==> src/rtl/sequential_cla_subtract_if.sv <==
// Operand/result handshake bundle for the digit-serial subtractor.
// The master side presents operands and consumes results; the slave side is the subtractor.
interface sequential_cla_subtract_if #(
    parameter int N = 32
);
    logic         in_valid;
    logic         in_ready;
    logic [N-1:0] a;
    logic [N-1:0] b;
    logic         bi;
    logic         out_valid;
    logic         out_ready;
    logic [N-1:0] d;
    logic         bo;
    logic         ov;
    logic         z;

    modport master (
        output in_valid, a, b, bi, out_ready,
        input  in_ready, out_valid, d, bo, ov, z
    );

    modport slave (
        input  in_valid, a, b, bi, out_ready,
        output in_ready, out_valid, d, bo, ov, z
    );
endinterface

==> src/rtl/sequential_cla_subtract.sv <==
// Digit-serial subtractor: d = a - b - bi computed as a + ~b + ~bi, one K-bit
// carry-lookahead digit per cycle, least-significant digit first.
module sequential_cla_subtract #(
    parameter int N = 32,
    parameter int K = 8
) (
    input  logic                        clk,
    input  logic                        rst_n,
    sequential_cla_subtract_if.slave    bus
);
    localparam int DIGITS = (K >= 1) ? N / K : 1;
    localparam int CW     = (DIGITS > 1) ? $clog2(DIGITS) : 1;
    localparam logic [CW-1:0] LAST = CW'(DIGITS - 1);

    localparam logic [1:0] IDLE = 2'd0;
    localparam logic [1:0] RUN  = 2'd1;
    localparam logic [1:0] DONE = 2'd2;

    generate
        if (K < 1 || K > N || (N % K) != 0) begin : g_bad_params
            $fatal(1, "sequential_cla_subtract: K must divide N and satisfy 1 <= K <= N");
        end
    endgenerate

    // K-bit carry-lookahead slice: every carry is a flat sum of generate/propagate
    // products rather than a ripple chain. Returns {carry_out, sum}.
    function automatic logic [K:0] cla_slice(input logic [K-1:0] x,
                                             input logic [K-1:0] y,
                                             input logic         cin);
        logic [K-1:0] g;
        logic [K-1:0] p;
        logic [K:0]   c;
        logic         term;
        g    = x & y;
        p    = x ^ y;
        c    = '0;
        c[0] = cin;
        for (int i = 0; i < K; i++) begin
            term = cin;
            for (int m = 0; m <= i; m++) term = term & p[m];
            c[i+1] = term;
            for (int j = 0; j <= i; j++) begin
                term = g[j];
                for (int m = j + 1; m <= i; m++) term = term & p[m];
                c[i+1] = c[i+1] | term;
            end
        end
        return {c[K], p ^ c[K-1:0]};
    endfunction

    logic [1:0]    state;
    logic [CW-1:0] cnt;
    logic          carry;
    logic [N-1:0]  a_reg;
    logic [N-1:0]  nb_reg;
    logic [N-1:0]  d_reg;
    logic          bo_reg;
    logic          ov_reg;
    logic          z_reg;

    int            base;
    logic [K:0]    slice;
    logic [N-1:0]  d_next;
    logic          last_ov;

    // Current digit through the CLA slice, and the difference as it will look once it lands.
    always_comb begin
        base    = int'(cnt) * K;
        slice   = cla_slice(a_reg[base +: K], nb_reg[base +: K], carry);
        d_next  = d_reg;
        d_next[base +: K] = slice[K-1:0];
        // nb_reg holds ~b, so operand signs differ when the two stored MSBs are equal.
        last_ov = (a_reg[N-1] == nb_reg[N-1]) && (d_next[N-1] != a_reg[N-1]);
    end

    // Operand capture at accept; later changes on the bus are ignored.
    always_ff @(posedge clk) begin
        if (state == IDLE && bus.in_valid) begin
            a_reg  <= bus.a;
            nb_reg <= ~bus.b;
        end
    end

    // Control FSM, digit counter, carry chain and result/flag registers.
    always_ff @(posedge clk) begin
        if (!rst_n) begin
            state  <= IDLE;
            cnt    <= '0;
            carry  <= 1'b0;
            d_reg  <= '0;
            bo_reg <= 1'b0;
            ov_reg <= 1'b0;
            z_reg  <= 1'b0;
        end else begin
            case (state)
                IDLE: begin
                    if (bus.in_valid) begin
                        carry <= ~bus.bi;
                        cnt   <= '0;
                        state <= RUN;
                    end
                end
                RUN: begin
                    d_reg <= d_next;
                    carry <= slice[K];
                    if (cnt == LAST) begin
                        state  <= DONE;
                        bo_reg <= ~slice[K];
                        ov_reg <= last_ov;
                        z_reg  <= (d_next == '0);
                    end else begin
                        cnt <= cnt + 1'b1;
                    end
                end
                DONE: begin
                    if (bus.out_ready) state <= IDLE;
                end
                default: state <= IDLE;
            endcase
        end
    end

    assign bus.in_ready  = (state == IDLE);
    assign bus.out_valid = (state == DONE);
    assign bus.d         = d_reg;
    assign bus.bo        = bo_reg;
    assign bus.ov        = ov_reg;
    assign bus.z         = z_reg;
endmodule

==> src/flat_wrapper.sv <==
// flat-port wrapper written by rule: the top's interface ports become plain ports
module sequential_cla_subtract_flat 
#(
    parameter int N = 32,
    parameter int K = 8
)
  (clk, rst_n, bus_in_valid, bus_a, bus_b, bus_bi, bus_out_ready, bus_in_ready, bus_out_valid, bus_d, bus_bo, bus_ov, bus_z);
  sequential_cla_subtract_if #(.N(N)) bus_i ();
  input  logic clk;
  input  logic rst_n;
  input wire logic [$bits(bus_i.in_valid)-1:0] bus_in_valid;
  input wire logic [$bits(bus_i.a)-1:0] bus_a;
  input wire logic [$bits(bus_i.b)-1:0] bus_b;
  input wire logic [$bits(bus_i.bi)-1:0] bus_bi;
  input wire logic [$bits(bus_i.out_ready)-1:0] bus_out_ready;
  output wire logic [$bits(bus_i.in_ready)-1:0] bus_in_ready;
  output wire logic [$bits(bus_i.out_valid)-1:0] bus_out_valid;
  output wire logic [$bits(bus_i.d)-1:0] bus_d;
  output wire logic [$bits(bus_i.bo)-1:0] bus_bo;
  output wire logic [$bits(bus_i.ov)-1:0] bus_ov;
  output wire logic [$bits(bus_i.z)-1:0] bus_z;
  assign bus_i.in_valid = bus_in_valid;
  assign bus_i.a = bus_a;
  assign bus_i.b = bus_b;
  assign bus_i.bi = bus_bi;
  assign bus_i.out_ready = bus_out_ready;
  assign bus_in_ready = bus_i.in_ready;
  assign bus_out_valid = bus_i.out_valid;
  assign bus_d = bus_i.d;
  assign bus_bo = bus_i.bo;
  assign bus_ov = bus_i.ov;
  assign bus_z = bus_i.z;
  sequential_cla_subtract #(.N(N), .K(K)) u_core (.clk(clk), .rst_n(rst_n), .bus(bus_i));
endmodule
==> config.mk <==
export PLATFORM = ihp-sg13g2
export DESIGN_NAME = sequential_cla_subtract_flat
export DESIGN_NICKNAME = d
export VERILOG_FILES = /design/src/rtl/sequential_cla_subtract_if.sv /design/src/rtl/sequential_cla_subtract.sv /design/src/flat_wrapper.sv
export SDC_FILE = /design/constraint.sdc
export NUM_CORES = 1
export LEC_CHECK = 0
export ABC_AREA = 1
export ABC_CLOCK_PERIOD_IN_PS = 2100
export BUFFER_PORTS_ARGS = -buffer_cell sg13g2_buf_2
export CORE_MARGIN = 20
export CORE_UTILIZATION = 56
export DETAILED_ROUTE_END_ITERATION = 12
export HOLD_SLACK_MARGIN = 0.08
export PLACE_DENSITY_LB_ADDON = 0.1
export SLEW_MARGIN = 20
export SYNTH_ARGS = -nofsm -noshare
export SYNTH_HDL_FRONTEND = slang
export SYNTH_SLANG_ARGS = --single-unit
==> constraint.sdc <==
create_clock -name clk -period 2.1 [get_ports clk]
set_clock_uncertainty 0.05 [all_clocks]
set_input_delay 0.105 -clock clk [delete_from_list [all_inputs] [get_ports clk]]
set_output_delay 0.105 -clock clk [all_outputs]
set_load 0.005 [all_outputs]
Yosys cells after proc, flatten, opt, wreduce, memory -nomap -nowiden
Index checks and enable logic that the tools add are counted.

word-level totals
  bits in registers = 104
  logic and storage cells = 121
  output and inout port bits = 37
  bits of input ports = 69

operators by class
  reductions and logical operators = 9
  shift-type cells = 4
  bitwise operators = 78
  eq/ne operators = 9
  add/sub/neg operators = 2
  mux-type cells = 10

operators with widths
  kind                       number
  $shiftx A32 B6 Y8          2
  $and A1 B1 Y1              36
  $or A1 B1 Y1               36
  $neg A5 Y33                1
  $shift A8 B33 Y32 const A  1
  $shiftx A8 B33 Y32         1
  $bwmux W32                 1
  $logic_not A32 Y1          1
  $not A32 Y32               1
  $xor A8 B8 Y8              2
  $mux W2                    5
  $and A8 B8 Y8              1
  $ne A2 B2 Y1 const B       3
  $pmux W2 S3                1
  $reduce_and A3 Y1          2
  $eq A2 B2 Y1 const B       2
  $pmux W2 S2                1
  $reduce_and A2 Y1          2
  $add A2 B1 Y2 const B      1
  $eq A2 B1 Y1 const B       1
  $logic_and A1 B1 Y1        2
  $logic_not A2 Y1           1
  $ne A2 B1 Y1 const B       1
  $not A1 Y1                 2
  other kinds (5)            5

Longest topological paths before layout
Gate-level depths: netlist (run 1).

  depth after elaboration = 21
  gate-level depth with buffers = 24

Worst setup path after synthesis (run 1)
No wires, ideal clock.

  kind = register -> register
  from = register u_core.cnt[0]
  to = register u_core.z_reg (netlist: u_core.bus.z)
  arrival time = 1.679 ns
  data required time = 1.926 ns
  path buffers = 2
  slack = 0.247 ns
  clock period less this slack = 1.853 ns
  cell stages (with the launch flop) = 21
  path through = dfrbpq_1 -> buf_8 -> nand2_2 -> buf_8 -> o21ai_1 -> nor2_2 -> xnor2_1 -> o21ai_1 -> nand2_2 -> nand2_2 -> nand2_2 -> nand2_2 -> nand2_2 -> nand3_1 -> nand3_1 -> nand3_1 -> nand3_1 -> nand2_2 -> nor2_1 -> nand3_1 -> a21oi_1

between the ends
  longest elaborated chain between the ends = 20
  elaborated cells between the ends (all ways) = 68
  those cells by class = 1 x add/sub; 1 x eq/ne; 4 x shift; 1 x mux; 59 x bitwise; 2 x reduce/logical

RTL lines
  what                        RTL line                        text
  start, declared             sequential_cla_subtract.sv:52   logic [CW-1:0] cnt;
  start signal, assigned      sequential_cla_subtract.sv:112  cnt <= cnt + 1'b1;
  $shiftx A32 B6 Y8           sequential_cla_subtract.sv:69   slice = cla_slice(a_reg[base +: K], nb_reg[base +: K], carry);
  $xor A8 B8 Y8               sequential_cla_subtract.sv:35   p = x ^ y;
  $and A1 B1 Y1 (7 in a row)  sequential_cla_subtract.sv:40   for (int m = 0; m <= i; m++) term = term & p[m];
  $or A1 B1 Y1 (7 in a row)   sequential_cla_subtract.sv:45   c[i+1] = c[i+1] | term;
  $xor A8 B8 Y8               sequential_cla_subtract.sv:48   return {c[K], p ^ c[K-1:0]};
  $shiftx A8 B33 Y32          sequential_cla_subtract.sv:71   d_next[base +: K] = slice[K-1:0];
  $bwmux W32                  sequential_cla_subtract.sv:71
  $logic_not A32 Y1           sequential_cla_subtract.sv:110  z_reg <= (d_next == '0);
  end signal, assigned        sequential_cla_subtract.sv:110
  end, declared               sequential_cla_subtract.sv:59   logic z_reg;

Parallel ways exist; a longest one is shown, timed or not.
A chain may end at the register's enable or synchronous reset.

Worst setup path in the final report (run 1)
  from = register u_core.cnt[0]
  to = register u_core.ov_reg (netlist: u_core.bus.ov)

between the ends
  longest elaborated chain between the ends = 21
  elaborated cells between the ends (all ways) = 69
  those cells by class = 1 x add/sub; 2 x eq/ne; 4 x shift; 1 x mux; 59 x bitwise; 2 x reduce/logical

RTL lines
  what                        RTL line                        text
  $shiftx A32 B6 Y8           sequential_cla_subtract.sv:69
  $xor A8 B8 Y8               sequential_cla_subtract.sv:35
  $and A1 B1 Y1 (7 in a row)  sequential_cla_subtract.sv:40
  $or A1 B1 Y1 (7 in a row)   sequential_cla_subtract.sv:45
  $xor A8 B8 Y8               sequential_cla_subtract.sv:48
  $shiftx A8 B33 Y32          sequential_cla_subtract.sv:71
  $bwmux W32                  sequential_cla_subtract.sv:71
  $ne A1 B1 Y1                sequential_cla_subtract.sv:73   last_ov = (a_reg[N-1] == nb_reg[N-1]) && (d_next[N-1] != a_reg[N-1]);
  $logic_and A1 B1 Y1         sequential_cla_subtract.sv:73
  end signal, assigned        sequential_cla_subtract.sv:109  ov_reg <= last_ov;
  end, declared               sequential_cla_subtract.sv:58   logic ov_reg;

Parallel ways exist; a longest one is shown, timed or not.

==> impl_metrics.py, run 1 <==
metrics = {
    "run_status": {
        "status": "finished, violations left",
        "violations": "max-fanout violations, negative setup slack",
    },
    "clocking": {
        "cts_num_sinks": 104,
        "clk_pin_slew_worst_paths_ps": 40,
        "cts_inserted_buffers": 17,
        "cts_root_buf": "buf_4",
        "clk_path_buf_depth": 2,
        "ctsHtreeMaxLevel": 4,
        "cts_tree": "built",
        "clock_latency_ps": 340,
    },
    "setup_path": {
        "cp_slowest_cell": "dfrbpq_2",
        "crit_path_frequent_cell": "nand2_2",
        "critPathKind": "register to register",
        "endpoint_kind": "register",
        "crit_arrival_ps": 2330,
        "worst_ep_required_time_ps": 2270,
        "setup.worst_path.start_class": "register",
        "crit_fanout": 8,
        "r2r-start": "u_core.cnt[0]",
        "rr_worst_depth": 21,
        "reg2reg_to": "u_core.bus.ov",
        "slowest_delay_ps": 240,
        "r2r_setup_slack_ps": -60,
        "crit_chain": "nor2_2, buf_8, nand2_1, o21ai_1, a221oi_1, xor2_1, nand2_2, nand2_2, nand2_2, nand2_2, nand2_2, nand3_1, nand3_1, nand3_1, buf_1, nand3_1, nand2_2, nand3b_1, nand2_2, nor2_2, nor2_1",
    },
    "logic_synthesis": {
        "yosys-top-cells-count": "108 x nand2_1, 104 x dfrbpq_1, 85 x o21ai_1",
        "netlist-cell-type-count": 29,
        "syn_avg_cell_area_um2": 16.64,
        "yosys_most_used_dff": "dfrbpq_1",
        "ys_seq_area_frac": 0.5488,
        "synth.most_common_cell": "nand2_1",
        "netlist_area_um2": 9284,
        "yosys_warnings": 1,
        "synth_top_area_share": 0.5488,
        "synth_top_area_cell": "dfrbpq_1",
        "synth-seq-cells": 104,
        "netlist_instances": 558,
        "yosys-top-cells-area": "dfrbpq_1 55%, nand2_1 8.4%, o21ai_1 8.3%",
    },
    "floorplanning": {
        "tap_cells": 0,
        "coreArea_um2": 15990,
        "dieWidth_um": 168.8,
        "rows": 33,
        "die_h_um": 168.8,
        "die_area_um2": 28480,
        "pin_count": 106,
        "initial_core_util": 0.5808,
    },
    "power_and_ir_drop": {
        "ir_drop_v": 0.009386,
        "p_per_area_nw_per_um2": 400.9,
        "leakagePower_nw": 288.1,
    },
    "place": {
        "io_buffers": 105,
        "dp_hpwl_mm": 16.33,
        "gp_congestion": 0.5316,
        "place_ws_ps": -122.3,
    },
    "grt": {
        "grt_pass1_wl_mm": 34.75,
        "first_global_vias": 5186,
        "grt_max_degree": 17,
        "grt_antenna_before_repair": 0,
        "gr-usage-all-layers": 0.1072,
        "gr-total-overflow": 0,
    },
    "final_layout": {
        "diodes": 0,
        "nets": 992,
        "area_growth_pct": 40.94,
        "drive_gt1_frac": 0.1755,
        "final_core_util": 0.8185,
    },
    "timing": {
        "tightest_slew_ps": 271.0,
        "slew_viol_final": 0,
        "period_needed_ps": 2161,
        "timing.fmax_mhz": 462.8,
        "setup_slack_ps": -60.83,
        "setup_viol": 3,
        "max_slew_margin": 0.8919,
        "finalCritPeriodShare": 1.029,
        "rsz0062_at_grt": "yes",
        "fanout_violations": 1,
        "hold_viol": 0,
    },
    "route": {
        "ant_nets": 0,
        "drc": 0,
        "wl_per_cell_um": 24.41,
        "viasPerCell": 5.524,
        "firstDrtPassIters": 5,
        "drtIter0Drc": 351,
        "num_vias": 5132,
        "wl_mm": 22.68,
    },
    "worst_hold_path": {
        "hold_start": "bus_b[14]",
        "hold_path_depth": 3,
        "min_to": "u_core.nb_reg[14]",
        "worstHoldPathType": "input port to register",
    },
    "run": {
        "maxCapViolCount": 0,
    },
}
-- layout make-up --
| cell class | instances | area [um^2] |
|---|---|---|
| clock buffer | 17 | 391.9 |
| sequential | 104 | 5098 |
| inverter | 30 | 176.0 |
| tie | 104 | 754.8 |
| fill | 600 | 2901 |
| clock inverter | 8 | 43.55 |
| timing repair buffer | 276 | 2852 |
| multi-input combinational | 390 | 3769 |
-- worst max-delay path by stage --
| stage | start | end | slack (ps) | cells after the start |
|---|---|---|---|---|
| final | u_core.cnt[0] | u_core.bus.ov | -60 | 21 |
| after global routing | u_core.cnt[1] | u_core.bus.z | -250 | 22 |
| after detailed placement | u_core.cnt[1] | u_core.bus.ov | -120 | 21 |
| after global placement | u_core.cnt[1] | u_core.bus.ov | -40 | 21 |
| after floorplan | u_core.cnt[0] | u_core.bus.z | 250 | 20 |
| after CTS | u_core.cnt[0] | u_core.bus.z | 8 | 21 |
-- power by group --
part | total [W] | switching (W) | internal, W
clock network | 0.00108 | 0.000492 | 0.000587
logic | 0.00112 | 0.000618 | 0.000499
registers | 0.00305 | 0.000106 | 0.00294
total | 0.00525 | 0.00122 | 0.00403
-- kinds of logic (layout without fill, tap and decap cells) --
kind of cell,Yosys count,count (layout),share of synthesized area
mux,29,29,0.05668
flops,104,104,0.5488
xor+xnor,12,12,0.01876
other cells,1,104,0.0007817
buf+inv,63,331,0.05101
compound gates,153,153,0.1542
simple gates,196,196,0.1698
-- cells in the final DEF (no fill, tap or decap), types with 5 or more instances in the layout --
master         count
buf_2            110
tiehi            104
dfrbpq_1         102
nand2_1          101
buf_1             96
o21ai_1           85
dlygate4sd3_1     68
a21oi_1           49
inv_1             35
mux2_1            29
nand3_1           28
buf_8             18
nand2_2           17
nor2_1            16
a22oi_1           12
nor2b_1            8
nor2_2             8
xor2_1             7
xnor2_1            5
nand2b_1           5
-- layer usage --
| layer | vias to the layer above | global-route usage | routed length, um |
|---|---|---|---|
| Metal1 | 2603 | - | - |
| Metal3 | 232 | 0.1495 | 9012 |
| Metal5 | - | 0 | 26 |
| Metal2 | 2292 | 0.2925 | 12120 |
| Metal4 | 5 | 0.004819 | 1523 |
-- timing repair --
action                     in CTS  in global routing
hold endpoints to repair       77                  0
pin swaps                       9                 22
gates resized for setup         9                 12
setup buffers                  10                 13
gates cloned                    0                  0
setup endpoints to repair       2                  7
hold buffers                   68                  0
-- worst max-delay path: cells and delay by family, from the launching register on --
| kind | cells | cell delay (ps) |
|---|---|---|
| DFF | 1 | 240 |
| and+or+nand+nor | 16 | 1150 |
| buffers and inverters | 2 | 170 |
| AOI/OAI and AO/OA | 2 | 240 |
| xor gates and xnor gates | 1 | 200 |
-- metrics by stage --
step	setup TNS, ps	area, um^2	std cells	hold WS, ps	power [W]
3_3_place_gp	-59.36	11290	814	197.1	0.003968
4_1_cts	0	12930	916	195.4	0.005172
2_1_floorplan	0	10030	661	136.5	0.003609
5_1_grt	-928.2	13090	929	201.0	0.005441
3_5_place_dp	-214.7	11290	814	197.2	0.003994
6_report	-116.4	13090	929	213.5	0.005245
Note: power is estimated with default switching activity, not from simulation.
==> run 2, diff against run 1 <==
--- a/config.mk
+++ b/config.mk
@@ -9,7 +9,8 @@
 export ABC_CLOCK_PERIOD_IN_PS = 2100
 export BUFFER_PORTS_ARGS = -buffer_cell sg13g2_buf_2
 export CORE_MARGIN = 20
-export CORE_UTILIZATION = 56
+export CORE_UTILIZATION = 45
+export CTS_CLUSTER_SIZE = 4
 export DETAILED_ROUTE_END_ITERATION = 12
 export HOLD_SLACK_MARGIN = 0.08
 export PLACE_DENSITY_LB_ADDON = 0.1
==> run 2 against run 1 <==
The run still ends with max-fanout violations, negative setup slack unresolved; maximum frequency down 1.6%; clock power up 61%; wire length down 2.8%; worst hold slack better by 28 ps; cell area up 3.4%; first-iteration DRC count down 37%; largest power group unchanged; non-clock buffer count up 9; cell count up 0.97%; via count down 3.3%; clock-buffer cell count unchanged; sequential cell count unchanged; largest cell class unchanged.
==> impl_metrics.py, run 2 (synthesis gave the netlist of run 1 again) <==
metrics = {
    "run_status": {
        "status": "finished, violations left",
        "violations": "max-fanout violations, negative setup slack",
    },
    "timing": {
        "period_needed_ps": 2197,
        "hold_viol": 0,
        "timing.fmax_mhz": 455.2,
        "holdWs_ps": 241.4,
        "fanout_violations": 1,
        "slew_viol_final": 0,
        "max_slew_margin": 0.9036,
        "setup_viol": 2,
        "tns_ps": -124.9,
        "tightest_slew_ps": 241.8,
        "setup_slack_ps": -96.81,
        "rsz0062_at_grt": "yes",
        "finalCritPeriodShare": 1.046,
    },
    "clocking": {
        "cts_num_sinks": 104,
        "cts_inserted_buffers": 17,
        "cts_tree": "built",
        "clk_path_buf_depth": 2,
        "cts_root_buf": "buf_8",
        "clock_latency_ps": 300,
        "clk_pin_slew_worst_paths_ps": 30,
        "ctsHtreeMaxLevel": 4,
    },
    "floorplanning": {
        "die_h_um": 183.6,
        "tap_cells": 0,
        "dieWidth_um": 183.6,
        "rows": 37,
        "pin_count": 106,
        "coreArea_um2": 20010,
        "initial_core_util": 0.4641,
        "die_area_um2": 33720,
    },
    "final_layout": {
        "nFillCells": 971,
        "area_growth_pct": 45.71,
        "final_cells": 938,
        "multi_input_area_um2": 3794,
        "seq_area_um2": 5098,
        "nets": 1001,
        "drive_gt1_frac": 0.1866,
        "finalInstanceArea_um2": 13530,
        "most-common-layout-cells": "114 x buf_2, 104 x tiehi, 102 x buf_1, 102 x dfrbpq_1, 96 x nand2_1",
        "diodes": 0,
        "layout_commonest_cell": "buf_2",
    },
    "power_and_ir_drop": {
        "design_power_total_w": 0.005933,
        "ir_drop_v": 0.01173,
        "leakagePower_nw": 505.2,
        "p_per_area_nw_per_um2": 438.6,
    },
    "place": {
        "dp_hpwl_mm": 16.68,
        "io_buffers": 105,
        "postPlaceCellArea_um2": 11330,
        "place_inst": 818,
        "gp_congestion": 0.5327,
    },
    "setup_path": {
        "rr_worst_depth": 22,
        "endpoint_kind": "register",
        "worst-path-stages": 22,
        "r2r-start": "u_core.cnt[0]",
        "slowest_delay_ps": 210,
        "setup.worst_path.start_class": "register",
        "startpoint": "u_core.cnt[0]",
        "crit_buf_inv": 6,
        "r2r_setup_slack_ps": -100,
        "path_delay_family": "simple AND/OR/NAND/NOR gates",
        "crit_arrival_ps": 2320,
        "crit_fanout": 7,
        "reg2reg_to": "u_core.bus.z",
        "timing.critical_path.to": "u_core.bus.z",
        "cp_slowest_cell": "dfrbpq_2",
        "critPathKind": "register to register",
        "crit_chain": "buf_8, nand2_2, buf_2, o21ai_1, a221oi_1, buf_2, xor2_1, buf_1, buf_1, inv_1, nand2_1, nand2_2, nand4_1, nor2_1, nand2_1, nor2_2, nand3_1, nor2_1, nand3_1, nor2_1, nand3_1, a21oi_1",
        "worst_ep_required_time_ps": 2230,
    },
    "route": {
        "drc": 0,
        "num_vias": 4965,
        "ant_nets": 0,
        "wl_mm": 22.05,
        "wl_per_cell_um": 23.51,
        "drtIter0Drc": 222,
        "firstDrtPassIters": 4,
        "viasPerCell": 5.293,
    },
    "grt": {
        "gr-usage-all-layers": 0.09071,
        "first_global_vias": 5222,
        "grt_pass1_wl_mm": 34.50,
        "grt_antenna_before_repair": 0,
        "grt_max_degree": 17,
        "gr-total-overflow": 0,
    },
    "run": {
        "maxCapViolCount": 0,
    },
    "worst_hold_path": {
        "worstHoldPathType": "register to register",
    },
}
-- run 2: cell types whose count changed in the layout (fill, tap and decap cells not counted), moves of 4 or more --
cell,previous run,this run
buf_8,18,2
buf_1,96,102
nand2_2,17,22
nand2_1,101,96
buf_2,110,114
buf_16,0,16
-- run 2: how the worst min path moves through the flow --
| stage | start | endpoint | slack [ps] | cells past startpoint |
|---|---|---|---|---|
| after floorplan | bus_b[10] | u_core.nb_reg[10] | 140 | 1 |
| after global placement | bus_b[4] | u_core.nb_reg[4] | 200 | 2 |
| after detailed placement | bus_b[4] | u_core.nb_reg[4] | 200 | 2 |
| after CTS | bus_b[30] | u_core.nb_reg[30] | 240 | 3 |
| after global routing | bus_b[4] | u_core.nb_reg[4] | 240 | 3 |
| final | u_core.nb_reg[30] | u_core.nb_reg[30] | 240 | 2 |
-- run 2: layout make-up --
class                   count  share of cell area
clock buffers              17             0.05539
multi-input cells         390              0.2804
clock inverters             8            0.003219
inverters                  30             0.01328
flip-flops and latches    104              0.3769
repair buffers            285              0.2150
tie cells                 104             0.05579
-- run 2: power breakdown --
part           switching [W]  total (W)  internal [W]
Combinational       0.000624    0.00114      0.000514
Sequential          0.000102    0.00305       0.00295
Clock               0.000592    0.00174       0.00115
Total                0.00132    0.00593       0.00461
-- run 2: stage by stage --
step / util / setup WS (ps)
2_1_floorplan: - / 247.1
3_3_place_gp: 0.5662 / -34.95
3_5_place_dp: 0.5662 / -117.2
4_1_cts: 0.6704 / -8.740
5_1_grt: 0.6762 / -258.0
6_report: 0.6762 / -96.81
-- run 2: timing repair --
action                     in CTS  in global routing
resized for setup              13                 16
pin swaps                      20                 19
gates cloned                    0                  0
setup buffers                  20                  8
hold endpoints to repair       73                  0
hold buffers                   68                  0
setup endpoints to repair       2                  9
-- run 2: per-layer routing --
layer	up-vias	global-route usage	wire length, um
Metal5	-	0	0
Metal1	2619	-	-
Metal3	99	0.1346	9431
Metal2	2247	0.2378	11920
Metal4	0	0.002949	694
-- run 2: worst min-delay path, delay by kind of cell (launching register included) --
family	cells	cell delay (ps)
AND/OR/NAND/NOR	1	40
AO/OA/AOI/OAI	1	40
flip-flops	1	180
==> run 3, diff against run 2 <==
--- a/config.mk
+++ b/config.mk
@@ -7,7 +7,7 @@
 export LEC_CHECK = 0
 export ABC_AREA = 1
 export ABC_CLOCK_PERIOD_IN_PS = 2100
-export BUFFER_PORTS_ARGS = -buffer_cell sg13g2_buf_2
+export BUFFER_PORTS_ARGS = -buffer_cell sg13g2_buf_1
 export CORE_MARGIN = 20
 export CORE_UTILIZATION = 45
 export CTS_CLUSTER_SIZE = 4
==> run 3 against run 2 <==
The flow still finishes with violations (max-fanout violations, negative setup slack); first-iteration DRC count is 21% lower; combinational power is essentially flat; sequential cell count unchanged; via count increased by 2.9%; non-clock buffer count rose by 10.
==> impl_metrics.py, run 3 (synthesis gave the netlist of run 1 again) <==
metrics = {
    "route": {
        "metal4_length_um": 968,
        "firstDrtPassIters": 4,
        "viasPerCell": 5.390,
        "wl_metal2_mm": 11.93,
        "drc": 0,
        "metal3_length_mm": 9.711,
        "wl_per_cell_um": 23.85,
        "ant_nets": 0,
        "num_vias": 5110,
        "wl_mm": 22.61,
        "drtIter0Drc": 175,
    },
    "timing": {
        "fanout_violations": 1,
        "finalCritPeriodShare": 1.057,
        "max_slew_margin": 0.9065,
        "rsz0062_at_grt": "yes",
        "period_needed_ps": 2220,
        "tightest_slew_ps": 234.4,
        "setup_slack_ps": -119.5,
        "hold_viol": 0,
        "holdWs_ps": 239.6,
        "slew_viol_final": 0,
        "setup_viol": 3,
        "timing.fmax_mhz": 450.5,
    },
    "floorplanning": {
        "rows": 37,
        "die_area_um2": 33720,
        "die_h_um": 183.6,
        "coreArea_um2": 20010,
        "pin_count": 106,
        "tap_cells": 0,
        "dieWidth_um": 183.6,
        "initial_core_util": 0.4641,
    },
    "setup_path": {
        "crit_fanout": 5,
        "critPathKind": "register to register",
        "reg2reg_to": "u_core.bus.z",
        "worst_ep_required_time_ps": 2230,
        "cp_slowest_cell": "dfrbpq_2",
        "r2r-start": "u_core.cnt[1]",
        "path_delay_family": "simple AND/OR/NAND/NOR gates",
        "endpoint_kind": "register",
        "crit_buf_inv": 2,
        "setup.worst_path.start_class": "register",
        "rr_worst_depth": 20,
        "r2r_setup_slack_ps": -120,
        "crit_chain": "nor2_2, buf_2, nand2_2, o21ai_1, nor2_2, xnor2_1, xnor2_1, buf_2, nand2_2, o21ai_1, nand3_1, nor2_1, nand2_1, nor2_1, nand3_1, nor2_1, nand3_1, nor2_1, nand3_1, a21oi_1",
        "worst-path-stages": 20,
        "crit_arrival_ps": 2350,
        "slowest_delay_ps": 200,
    },
    "place": {
        "place_inst": 812,
        "dp_hpwl_mm": 17.12,
        "gp_congestion": 0.5322,
        "io_buffers": 105,
        "place_ws_ps": -93.30,
    },
    "worst_hold_path": {
        "min_to": "u_core.nb_reg[22]",
        "hold_start": "u_core.nb_reg[22]",
        "hold_path_depth": 2,
        "worstHoldPathType": "register to register",
    },
    "power_and_ir_drop": {
        "seqPwrFrac": 0.513,
        "p_per_area_nw_per_um2": 441.6,
        "power.internal_w": 0.004608,
        "pwr-share-clk": 0.293,
        "leakagePower_nw": 502.9,
        "power_switching_w": 0.001328,
        "p_comb_frac": 0.194,
        "p_sw_frac": 0.2237,
        "ir_drop_v": 0.009790,
    },
    "final_layout": {
        "layout_commonest_cell": "buf_1",
        "diodes": 0,
        "nFillCells": 994,
        "drive_gt1_frac": 0.08228,
        "nets": 1011,
        "most-common-layout-cells": "210 x buf_1, 104 x tiehi, 102 x dfrbpq_1",
        "final_cells": 948,
        "area_growth_pct": 44.79,
    },
    "grt": {
        "grt_max_degree": 17,
        "grt_antenna_before_repair": 0,
        "gr-total-overflow": 0,
        "grt_pass1_wl_mm": 34.24,
        "first_global_vias": 5123,
        "gr-usage-all-layers": 0.08978,
    },
    "clocking": {
        "clk_pin_slew_worst_paths_ps": 30,
        "cts_inserted_buffers": 17,
        "clk_path_buf_depth": 2,
        "cts_num_sinks": 104,
        "clock_latency_ps": 300,
        "cts_tree": "built",
        "ctsHtreeMaxLevel": 4,
        "cts_root_buf": "buf_8",
    },
    "run": {
        "maxCapViolCount": 0,
    },
    "run_status": {
        "status": "finished, violations left",
        "violations": "max-fanout violations, negative setup slack",
    },
}
-- run 3: cell types whose count changed in the layout (fill, tap and decap cells not counted), sizes merged --
| cell | before | now |
|---|---|---|
| buf | 234 | 244 |
-- run 3: per-stage QoR --
stage | total power [W] | setup TNS [ps] | cell area, um^2 | utilization
2_1_floorplan | 0.003609 | 0 | 10030 | -
3_3_place_gp | 0.003967 | -39.22 | 11090 | 0.5542
3_5_place_dp | 0.003987 | -165.4 | 11090 | 0.5542
4_1_cts | 0.005858 | 0 | 13120 | 0.6558
5_1_grt | 0.006185 | -1409 | 13440 | 0.6720
6_report | 0.005937 | -263.2 | 13440 | 0.6720
-- run 3: tightest hold or removal path, cell delays in order (launching register included) --
cell and delay (ps):
dfrbpq_1 170, nand2_1 40, o21ai_1 40
-- run 3: final cells by class --
cell class | count | area (um^2) | share of cell area
Sequential cell | 104 | 5098 | 0.3793
Multi-Input combinational cell | 390 | 3805 | 0.2830
Timing Repair Buffer | 295 | 2814 | 0.2093
Tie cell | 104 | 754.8 | 0.05615
Clock buffer | 17 | 749.3 | 0.05574
Inverter | 30 | 177.8 | 0.01323
Clock inverter | 8 | 43.55 | 0.003239
-- run 3: worst max path at each step --
stage                       start       endpoint  slack (ps)
finish              u_core.cnt[1]   u_core.bus.z        -120
detailed placement  u_core.cnt[0]  u_core.bus.ov         -90
global route        u_core.cnt[0]   u_core.bus.z        -310
floorplan           u_core.cnt[0]   u_core.bus.z         250
global placement    u_core.cnt[1]  u_core.bus.ov         -30
CTS                 u_core.cnt[0]  u_core.bus.ov           2
-- run 3: what timing repair did --
| action | 4_1_cts | 5_1_grt |
|---|---|---|
| endpoints found under the hold margin | 67 | 0 |
| setup endpoints to repair | 2 | 12 |
| setup buffers | 12 | 31 |
| pin swaps | 8 | 16 |
| cloned | 0 | 0 |
| hold buffers | 68 | 0 |
| gates resized for setup | 12 | 28 |
-- run 3: power groups by stage --
stage	Clock, W	Sequential (W)	Combinational [W]
after detailed placement	0	0.00307	0.000916
after floorplan	0	0.00303	0.000578
after global placement	0	0.00307	0.000901
final	0.00174	0.00305	0.00115
after global routing	0.00185	0.00307	0.00127
after CTS	0.00177	0.00305	0.00103
-- run 3: routing by layer --
layer   part of all wire  GRT usage
Metal3              0.43     0.1357
Metal5                 0          0
Metal2              0.53     0.2350
Metal4             0.043          0
